[config.mk]
export PLATFORM = ihp-sg13g2
export DESIGN_NAME = mvprod_engine
export DESIGN_NICKNAME = d
export VERILOG_FILES = /design/src/rtl/mvprod_pkg.sv /design/src/rtl/mvprod_engine_dot_chunk.sv /design/src/rtl/mvprod_engine.sv
export SDC_FILE = /design/constraint.sdc
export NUM_CORES = 1
export LEC_CHECK = 0
export BUFFER_PORTS_ARGS = -buffer_cell sg13g2_buf_2
export CELL_PAD_IN_SITES_DETAIL_PLACEMENT = 1
export CELL_PAD_IN_SITES_GLOBAL_PLACEMENT = 1
export CORE_UTILIZATION = 43
export DETAILED_ROUTE_END_ITERATION = 6
export HOLD_SLACK_MARGIN = 0.15
export PLACE_DENSITY_LB_ADDON = 0.08
export SLEW_MARGIN = 40
export SYNTH_ARGS = -nofsm -noshare
export SYNTH_HDL_FRONTEND = slang
export SYNTH_SLANG_ARGS = --single-unit
[constraint.sdc]
create_clock -name clk_in -period 4.8 [get_ports clk_in]
set_clock_uncertainty 0.15 [all_clocks]
set_input_delay 0.96 -clock clk_in [delete_from_list [all_inputs] [get_ports clk_in]]
set_output_delay 0.96 -clock clk_in [all_outputs]
set_load 0.03 [all_outputs]
[src/rtl/mvprod_pkg.sv]
// Shared state type and arithmetic helpers for the matrix-vector product engine.
package mvprod_pkg;

    typedef enum logic [1:0] {
        IDLE,
        RUN,
        DRAIN,
        DONE
    } mvprod_state_t;

    localparam int SatWidth = 64;

    function automatic int acc_bits(input int nbits, input int len);
        return 2 * nbits + $clog2(len);
    endfunction

    // Arithmetic (floor) shift, then clamp to the signed range of nbits.
    function automatic logic signed [SatWidth-1:0] sat_shift(
        input logic signed [SatWidth-1:0] acc,
        input int                         shift,
        input int                         nbits
    );
        logic signed [SatWidth-1:0] shifted;
        logic signed [SatWidth-1:0] max_val;
        logic signed [SatWidth-1:0] min_val;
        shifted = acc >>> shift;
        max_val = (64'sd1 <<< (nbits - 1)) - 64'sd1;
        min_val = -max_val - 64'sd1;
        if (shifted > max_val)
            return max_val;
        else if (shifted < min_val)
            return min_val;
        else
            return shifted;
    endfunction

endpackage

[src/rtl/mvprod_engine_dot_chunk.sv]
// Registered WorkingRegs-wide signed multiply and adder tree, one cycle of latency.
module dot_chunk #(
    parameter int WorkingRegs = 4,
    parameter int NBits       = 8,
    parameter int AccBits     = 18
) (
    input  logic                                 clk_in,
    input  logic                                 rst_in,
    input  logic signed [WorkingRegs-1:0][NBits-1:0] vec_a,
    input  logic signed [WorkingRegs-1:0][NBits-1:0] vec_b,
    output logic signed [AccBits-1:0]            sum
);

    logic signed [AccBits-1:0] sum_c;

    // Operands are sign-extended to the full accumulator width before multiplying.
    always_comb begin
        sum_c = '0;
        for (int i = 0; i < WorkingRegs; i++)
            sum_c = sum_c + AccBits'($signed(vec_a[i])) * AccBits'($signed(vec_b[i]));
    end

    always_ff @(posedge clk_in) begin
        if (rst_in)
            sum <= '0;
        else
            sum <= sum_c;
    end

endmodule

[src/rtl/mvprod_engine.sv]
// Matrix-vector product engine: re-reads one staged vector per output row and emits saturated dot products.
module mvprod_engine
    import mvprod_pkg::*;
#(
    parameter int InVecLength  = 16,
    parameter int OutVecLength = 8,
    parameter int WorkingRegs  = 4,
    parameter int NBits        = 8,
    parameter int Shift        = 0
) (
    input  logic                                             clk_in,
    input  logic                                             rst_in,
    input  logic                                             vec_ready,
    input  logic signed [WorkingRegs-1:0][NBits-1:0]         vec_in,
    output logic                                             rd_en,
    output logic                                             wrap_rd,
    output logic [$clog2(OutVecLength*InVecLength/WorkingRegs)-1:0] wt_addr,
    input  logic signed [WorkingRegs-1:0][NBits-1:0]         wt_data,
    output logic                                             wr_en,
    output logic signed [NBits-1:0]                          wr_data,
    output logic                                             busy,
    output logic                                             vec_done
);

    localparam int Chunks    = InVecLength / WorkingRegs;
    localparam int AccBits   = acc_bits(NBits, InVecLength);
    localparam int AddrBits  = $clog2(OutVecLength * InVecLength / WorkingRegs);
    localparam int RowBits   = (OutVecLength > 1) ? $clog2(OutVecLength) : 1;
    localparam int ChunkBits = (Chunks > 1) ? $clog2(Chunks) : 1;
    localparam logic [RowBits-1:0]   LastRow   = RowBits'(OutVecLength - 1);
    localparam logic [ChunkBits-1:0] LastChunk = ChunkBits'(Chunks - 1);
    localparam logic EntryRd = (Chunks > 1) || (OutVecLength == 1);

    mvprod_state_t state;
    logic [RowBits-1:0]   row;
    logic [ChunkBits-1:0] chunk;
    logic [1:0]           drain_cnt;
    logic [RowBits-1:0]   nxt_row;
    logic [ChunkBits-1:0] nxt_chunk;
    logic                 nxt_rd;
    logic                 final_issue;

    logic signed [WorkingRegs-1:0][NBits-1:0] chunk_reg;
    logic signed [AccBits-1:0] dot_sum;
    logic signed [AccBits-1:0] acc;
    logic signed [AccBits-1:0] acc_sum;
    logic s1_valid, s1_first, s1_last;
    logic s2_valid, s2_first, s2_last;

    // Position of the next issue; pointer controls are registered one step ahead.
    always_comb begin
        nxt_chunk   = (chunk == LastChunk) ? '0 : chunk + ChunkBits'(1);
        nxt_row     = (chunk == LastChunk) ? row + RowBits'(1) : row;
        final_issue = (chunk == LastChunk) && (row == LastRow);
        nxt_rd      = (nxt_chunk != LastChunk) || (nxt_row == LastRow);
    end

    always_ff @(posedge clk_in) begin
        if (rst_in) begin
            state     <= IDLE;
            row       <= '0;
            chunk     <= '0;
            drain_cnt <= '0;
            wt_addr   <= '0;
            rd_en     <= 1'b0;
            wrap_rd   <= 1'b0;
            busy      <= 1'b0;
            vec_done  <= 1'b0;
        end else begin
            case (state)
                IDLE: begin
                    if (vec_ready) begin
                        state   <= RUN;
                        busy    <= 1'b1;
                        row     <= '0;
                        chunk   <= '0;
                        wt_addr <= '0;
                        rd_en   <= EntryRd;
                        wrap_rd <= !EntryRd;
                    end
                end
                RUN: begin
                    if (final_issue) begin
                        state     <= DRAIN;
                        drain_cnt <= '0;
                        wt_addr   <= '0;
                        rd_en     <= 1'b0;
                        wrap_rd   <= 1'b0;
                    end else begin
                        row     <= nxt_row;
                        chunk   <= nxt_chunk;
                        wt_addr <= wt_addr + AddrBits'(1);
                        rd_en   <= nxt_rd;
                        wrap_rd <= !nxt_rd;
                    end
                end
                DRAIN: begin
                    if (drain_cnt == 2'd2) begin
                        state    <= DONE;
                        vec_done <= 1'b1;
                    end else begin
                        drain_cnt <= drain_cnt + 2'd1;
                    end
                end
                DONE: begin
                    state    <= IDLE;
                    vec_done <= 1'b0;
                    busy     <= 1'b0;
                end
                default: state <= IDLE;
            endcase
        end
    end

    dot_chunk #(
        .WorkingRegs(WorkingRegs),
        .NBits      (NBits),
        .AccBits    (AccBits)
    ) u_dot (
        .clk_in(clk_in),
        .rst_in(rst_in),
        .vec_a (chunk_reg),
        .vec_b (wt_data),
        .sum   (dot_sum)
    );

    assign acc_sum = s2_first ? dot_sum : acc + dot_sum;

    // Issue flags travel alongside the chunk so the accumulator knows when a row starts and ends.
    always_ff @(posedge clk_in) begin
        if (rst_in) begin
            chunk_reg <= '0;
            s1_valid  <= 1'b0;
            s1_first  <= 1'b0;
            s1_last   <= 1'b0;
            s2_valid  <= 1'b0;
            s2_first  <= 1'b0;
            s2_last   <= 1'b0;
            acc       <= '0;
            wr_en     <= 1'b0;
            wr_data   <= '0;
        end else begin
            if (state == RUN)
                chunk_reg <= vec_in;
            s1_valid <= (state == RUN);
            s1_first <= (chunk == '0);
            s1_last  <= (chunk == LastChunk);
            s2_valid <= s1_valid;
            s2_first <= s1_first;
            s2_last  <= s1_last;
            if (s2_valid)
                acc <= acc_sum;
            wr_en <= s2_valid && s2_last;
            if (s2_valid && s2_last)
                wr_data <= NBits'(sat_shift(SatWidth'(acc_sum), Shift, NBits));
        end
    end

endmodule

==> results.toml, run 1 <==
[yosys]
ys.flop_type = "dfrbpq_1"
synthesis.area_mm2 = 0.0375
synthCells = 3424
yosysUniqueCellTypes = 35
synth-seq-area-share_pct = 13.4
synth.avg_cell_area_um2 = 11.0
synth-seq-cells = 103
yosysWarnings = 1

[worst_setup_path]
start_kind = "primary input"
cp_slowest_cell = "a221oi_1"
critPathMaxStageDelay_ns = 0.28
worstPathMaxFanout = 7
path_buf_inv = 3
crit_path_end_kind = "flip-flop"
critPathKind = "in2reg"
cp.arrival_ns = 4.74
worstPathRequired_ns = 4.76
crit_family = "compound AO/OA/AOI/OAI gates"
cp_common_cell = "o21ai_1"
ff2ff_path_depth = 28
worstSetupPathDepth = 28

[pwr]
clock_power_share_pct = 13.4
p_leak_uw = 2.51
power.share.sequential_pct = 22.8
netSwitchingPower_uw = 2590
vdd_drop_max_uv = 9490
netSwitchingFraction_pct = 42.0
powerDensity_mw_per_mm2 = 149
combPwrFrac_pct = 63.8
p_int_uw = 3570

[floorplanning]
core-area_mm2 = 0.0858
dieArea_mm2 = 0.109
start_util_pct = 43.7
die_w_um = 330
io_pins = 85
die_h_um = 330
rows = 77
nWellTaps = 0

[place]
portBuffers = 84
dp_cells = 3796
place_hpwl_um = 78300
place.gp.congestion = 0.495
placed_cell_area_mm2 = 0.0402

[routing]
dr.pass1.iters = 5
drt_iter0_markers = 1269
via_per_inst = 5.99
wl_um = 92600
route.detailed.drc = 0
ant_nets = 0
vias = 23100
routedWlPerCell_um = 24.1

[global_route]
overflow = 0
antenna_found_initial = 1
grt_pass1_vias = 23600
grt_usage_pct = 11.0
grt_pass1_wl_um = 148000
grt_max_degree = 17

[timing]
setup_viol = 0
post-route-min-period_ns = 4.78
maxSlewViolCount = 0
slew_headroom_pct = 83.9
tightest_slew_ns = 0.403
rsz0062_at_grt = "true"
max_freq_ghz = 0.209
finalHoldViolCount = 0
fanout_violations = 1
timing.hold.ws_ns = 0.150
post-route-period-util_pct = 99.6

[finish]
fill_cells = 6874
area_delta_synth_final_pct = 10.3
antennaDiodeCount = 0
fin_area_mm2 = 0.0414
final_cells = 3850
layout.nets = 3910
drive_gt1_share_pct = 5.09
utilization_pct = 48.2
largest_reg_flops = 34

[outcome]
violations = "fanout limit"
outcome = "finished with violations"

[cts]
clk_latency_ns = 0.25
cts_buffers = 17
cts_tree = "built"
clock_sinks = 103
ctsRootBufferMaster = "buf_16"
clk_pin_slew_ns = 0.03
htreeDepth = 4
cts_buffer_depth = 2

[worst_hold_path]
hp-class = "reg2reg"
hold_depth = 2

[flow_run]
cap_violations = 0
[kinds of logic (layout without fill, tap and decap cells)]
logic type	after synthesis	after routing	synth area share [%]
other	1	103	0.0193
flip-flops	103	103	13.4
AO/OA/AOI/OAI	816	816	21.7
buffers and inverters	479	803	10.2
AND/OR/NAND/NOR	1461	1461	32.7
multiplexers	11	11	0.532
XOR/XNOR	553	553	21.4
[worst min-delay path, stage by stage, from the launching register on]
cell	delay [ns]
dfrbpq_1	0.18
nand2_1	0.04
a21oi_1	0.05
[layout make-up]
cell class	count	area, um2	area share, %
Multi-Input combinational cell	2841	28700	69.4
Timing Repair Buffer	671	5470	13.2
Sequential cell	103	5050	12.2
Clock buffer	17	771	1.86
Tie cell	103	748	1.81
Inverter	106	577	1.39
Clock inverter	9	49.0	0.118
[what timing repair did]
item	CTS	global route
endpoints found under the setup margin	3	13
resized for setup	3	17
pin swaps	12	31
hold buffers	4	0
setup buffers	11	14
endpoints found under the hold margin	4	0
[cells in the final DEF (no fill, tap or decap), drive strengths merged, types with 90 or more instances in the layout]
master    n
xnor2   412
o21ai   343
dfrbpq  103
tiehi   103
nand2b   93
nand3    90
buf     684
nand2   500
xor2    141
nor2    300
a21oi   271
inv     115
and2    110
[per-layer routing]
layer,wire [um],up-vias,track usage (%)
Metal3,38400,409,16.6
Metal5,11,-,0
Metal2,52000,10500,28.4
Metal1,-,12100,-
Metal4,2240,4,0.0155
[power by group through the flow]
| stage | sequential (uW) | clock, uW | combinational (uW) |
|---|---|---|---|
| floorplan | 1360 | 0 | 2850 |
| CTS | 1400 | 853 | 3880 |
| global route | 1410 | 886 | 4370 |
| finish | 1400 | 822 | 3930 |
| detailed placement | 1410 | 0 | 3840 |
| global placement | 1410 | 0 | 3680 |
[Yosys cell counts, types with 84 or more instances]
cell type / number / area share [%]
nor2_1: 300 / 5.8
nand2b_1: 93 / 2.2
xor2_1: 141 / 5.5
nand3_1: 90 / 2.2
and2_1: 110 / 2.7
xnor2_1: 412 / 16
nand2_1: 496 / 9.6
inv_1: 106 / 1.5
dfrbpq_1: 103 / 13
buf_2: 84 / 2.0
buf_1: 250 / 4.8
a21oi_1: 265 / 6.4
o21ai_1: 343 / 8.3
[worst paths after layout]
| check | from | end | slack, ns |
|---|---|---|---|
| worst max register to register | chunk_reg[17] | u_dot.sum[16] | 0.32 |
| worst min register to register | wr_data[0] | wr_data[0] | 0.15 |
| worst max-delay path | wt_data[16] | u_dot.sum[16] | 0.02 |
| worst min-delay path | wr_data[0] | wr_data[0] | 0.15 |
[through the flow]
stage / setup TNS [ns] / worst slack, ns / total power, uW
detailed placement: -1.16 / -0.316 / 5260
global placement: -0.237 / -0.0888 / 5090
CTS: 0 / 0.0139 / 6130
floorplan: 0 / 0.215 / 4210
finish: 0 / 0.0175 / 6150
global route: -1.52 / -0.380 / 6660
No activity file was read; power rests on OpenSTA's default activity.
==> run 2, diff against run 1 <==
Settings changed: SYNTH_HIERARCHICAL set to 1.
==> run 2 against run 1 <==
Synthesized cell count shrank 0.32%. Synthesized area grew 4.3%. Count of clock-buffer cells in the layout is the same. Register-to-register slack gained 0.03 ns. Final area grew 10%. Global-route usage grew 0.37 points. The flow still finishes with violations (fanout limit). Largest cell class unchanged. Critical endpoint is now u_dot/sum[7]. Non-clock buffer count grew 264.
==> results.toml, run 2 <==
[outcome]
outcome = "finished with violations"
violations = "fanout limit"

[yosys]
synth-seq-area-share_pct = 12.9
yosysWarnings = 4
yosysUniqueCellTypes = 42
synth_top_area_share_pct = 17.0
synth_common_cells = "nand2_1 (516), xnor2_1 (457), nor2_1 (308), o21ai_1 (299), a21oi_1 (251)"
ys.flop_type = "dfrbpq_1"
synthTopCellsByArea = "xnor2_1 (17%), dfrbpq_1 (13%), nand2_1 (9.6%), o21ai_1 (6.9%), xor2_1 (6.5%)"
synthCells = 3413
synth-seq-cells = 103
synth.avg_cell_area_um2 = 11.5
synth_most_common_cell = "nand2_1"
synth_area_leader_cell = "xnor2_1"
synthesis.area_mm2 = 0.0391

[cts]
cts_buffers = 17
clock_sinks = 103
cts_buffer_depth = 2
clk_latency_ns = 0.23
cts_tree = "built"
ctsRootBufferMaster = "buf_16"
clk_pin_slew_ns = 0.03
htreeDepth = 4

[routing]
wl_metal4_um = 4600
ant_nets = 0
vias = 24700
route.detailed.drc = 0
drt_iter0_markers = 1449
dr_wl_metal3_um = 38700
dr.pass1.iters = 5
via_per_inst = 5.92
routedWlPerCell_um = 25.0
wl_um = 104000
metal2_length_um = 60900

[worst_setup_path]
cp.arrival_ns = 4.71
worstPathRequired_ns = 4.75
cp_common_cell = "buf_1"
worstPathMaxFanout = 7
crit_path_end_kind = "flip-flop"
start_kind = "primary input"
critPathKind = "in2reg"
critPathMaxStageDelay_ns = 0.20
cp_slowest_cell = "a221oi_1"

[finish]
fin_area_mm2 = 0.0456
area_delta_synth_final_pct = 16.6
layout_commonest_cell = "buf_1"
layout.nets = 4233
antennaDiodeCount = 0
largest_reg_flops = 34
final_cell_mix = "buf_1 (688), nand2_1 (477), xnor2_1 (457)"
utilization_pct = 50.8
drive_gt1_share_pct = 9.25

[timing]
tightest_slew_ns = 0.549
slew_headroom_pct = 78.1
maxSlewViolCount = 0
fanout_violations = 1
max_freq_ghz = 0.210
post-route-period-util_pct = 99.3
post-route-min-period_ns = 4.76
rsz0062_at_grt = "true"
finalHoldViolCount = 0
tns_ns = 0
timing.hold.ws_ns = 0.148
setup_viol = 0

[pwr]
combPwrFrac_pct = 75.6
netSwitchingFraction_pct = 44.6
p_int_uw = 5050
power_uw = 9120
netSwitchingPower_uw = 4070
power.share.sequential_pct = 15.7
clock_power_share_pct = 8.7
p_leak_uw = 2.51
vdd_drop_max_uv = 12200
powerDensity_mw_per_mm2 = 200

[place]
place_hpwl_um = 86400
portBuffers = 84
place.gp.congestion = 0.470
placed_cell_area_mm2 = 0.0421

[global_route]
grt_usage_pct = 11.4
grt_pass1_vias = 23800
grt_pass1_wl_um = 158000
antenna_found_initial = 0
grt_max_degree = 17
overflow = 0

[floorplanning]
die_w_um = 337
core-area_mm2 = 0.0899
rows = 79
io_pins = 85
die_h_um = 337
nWellTaps = 0
start_util_pct = 43.5
dieArea_mm2 = 0.113

[worst_hold_path]
hp-class = "reg2reg"

[flow_run]
cap_violations = 0
## run 2: repair_timing
item                                   in CTS  in global routing
setup buffers                               0                196
hold buffers                                5                  0
setup endpoints to repair                   0                  6
gates resized for setup                     0                204
endpoints found under the hold margin       4                  0
## run 2: final timing paths
kind	from	endpoint	slack [ns]	cells after the start
hold reg to reg	wrap_rd	wrap_rd	0.15	2
setup reg to reg	chunk_reg[18]	u_dot/sum[7]	0.35	36
hold / removal	wrap_rd	wrap_rd	0.15	2
setup / recovery	wt_data[2]	u_dot/sum[7]	0.04	38
## run 2: layout make-up
cell class	count	area [um2]
clock buffer	17	771
clock inverter	9	49.0
fill	7114	44200
inverter	92	503
multi-input combinational	2914	30300
sequential	103	5050
tie	103	748
timing repair buffer	935	8210
## run 2: per-stage QoR
stage / std cells / setup WS, ns
6_report: 4173 / 0.0358
3_3_place_gp: 3946 / -0.116
2_1_floorplan: 3514 / 0.164
4_1_cts: 3977 / 0.00494
5_1_grt: 4173 / -0.251
3_5_place_dp: 3946 / -0.226
## run 2: worst max-delay path, delay by kind of cell
kind / cells / cell delay (ns)
simple gates: 5 / 0.33
xor+xnor: 7 / 0.96
buf+inv: 21 / 1.77
compound gates: 5 / 0.68
## run 2: power groups by stage
stage / clock, uW / combinational, uW / sequential [uW]
global placement: 0 / 5970 / 1440
global route: 844 / 7620 / 1440
CTS: 810 / 6270 / 1430
detailed placement: 0 / 6250 / 1440
floorplan: 0 / 4450 / 1390
finish: 794 / 6900 / 1430
## run 2: metal layers
| metal | vias up | global-route usage, % | share of wire, % |
|---|---|---|---|
| Metal1 | 12800 | - | - |
| Metal2 | 11300 | 31.0 | 58 |
| Metal3 | 624 | 15.5 | 37 |
| Metal5 | - | 0 | 0 |
| Metal4 | 0 | 0.620 | 4.4 |
## run 2: logic make-up (layout without fill, tap and decap cells)
logic type,Yosys count,count (layout),synth area share [%]
compound gates,765,765,19.7
other cells,2,103,0.0371
simple gates,1489,1489,32.0
mux,29,29,1.35
flops,103,103,12.9
xor+xnor,631,631,23.4
buf+inv,394,1053,10.6
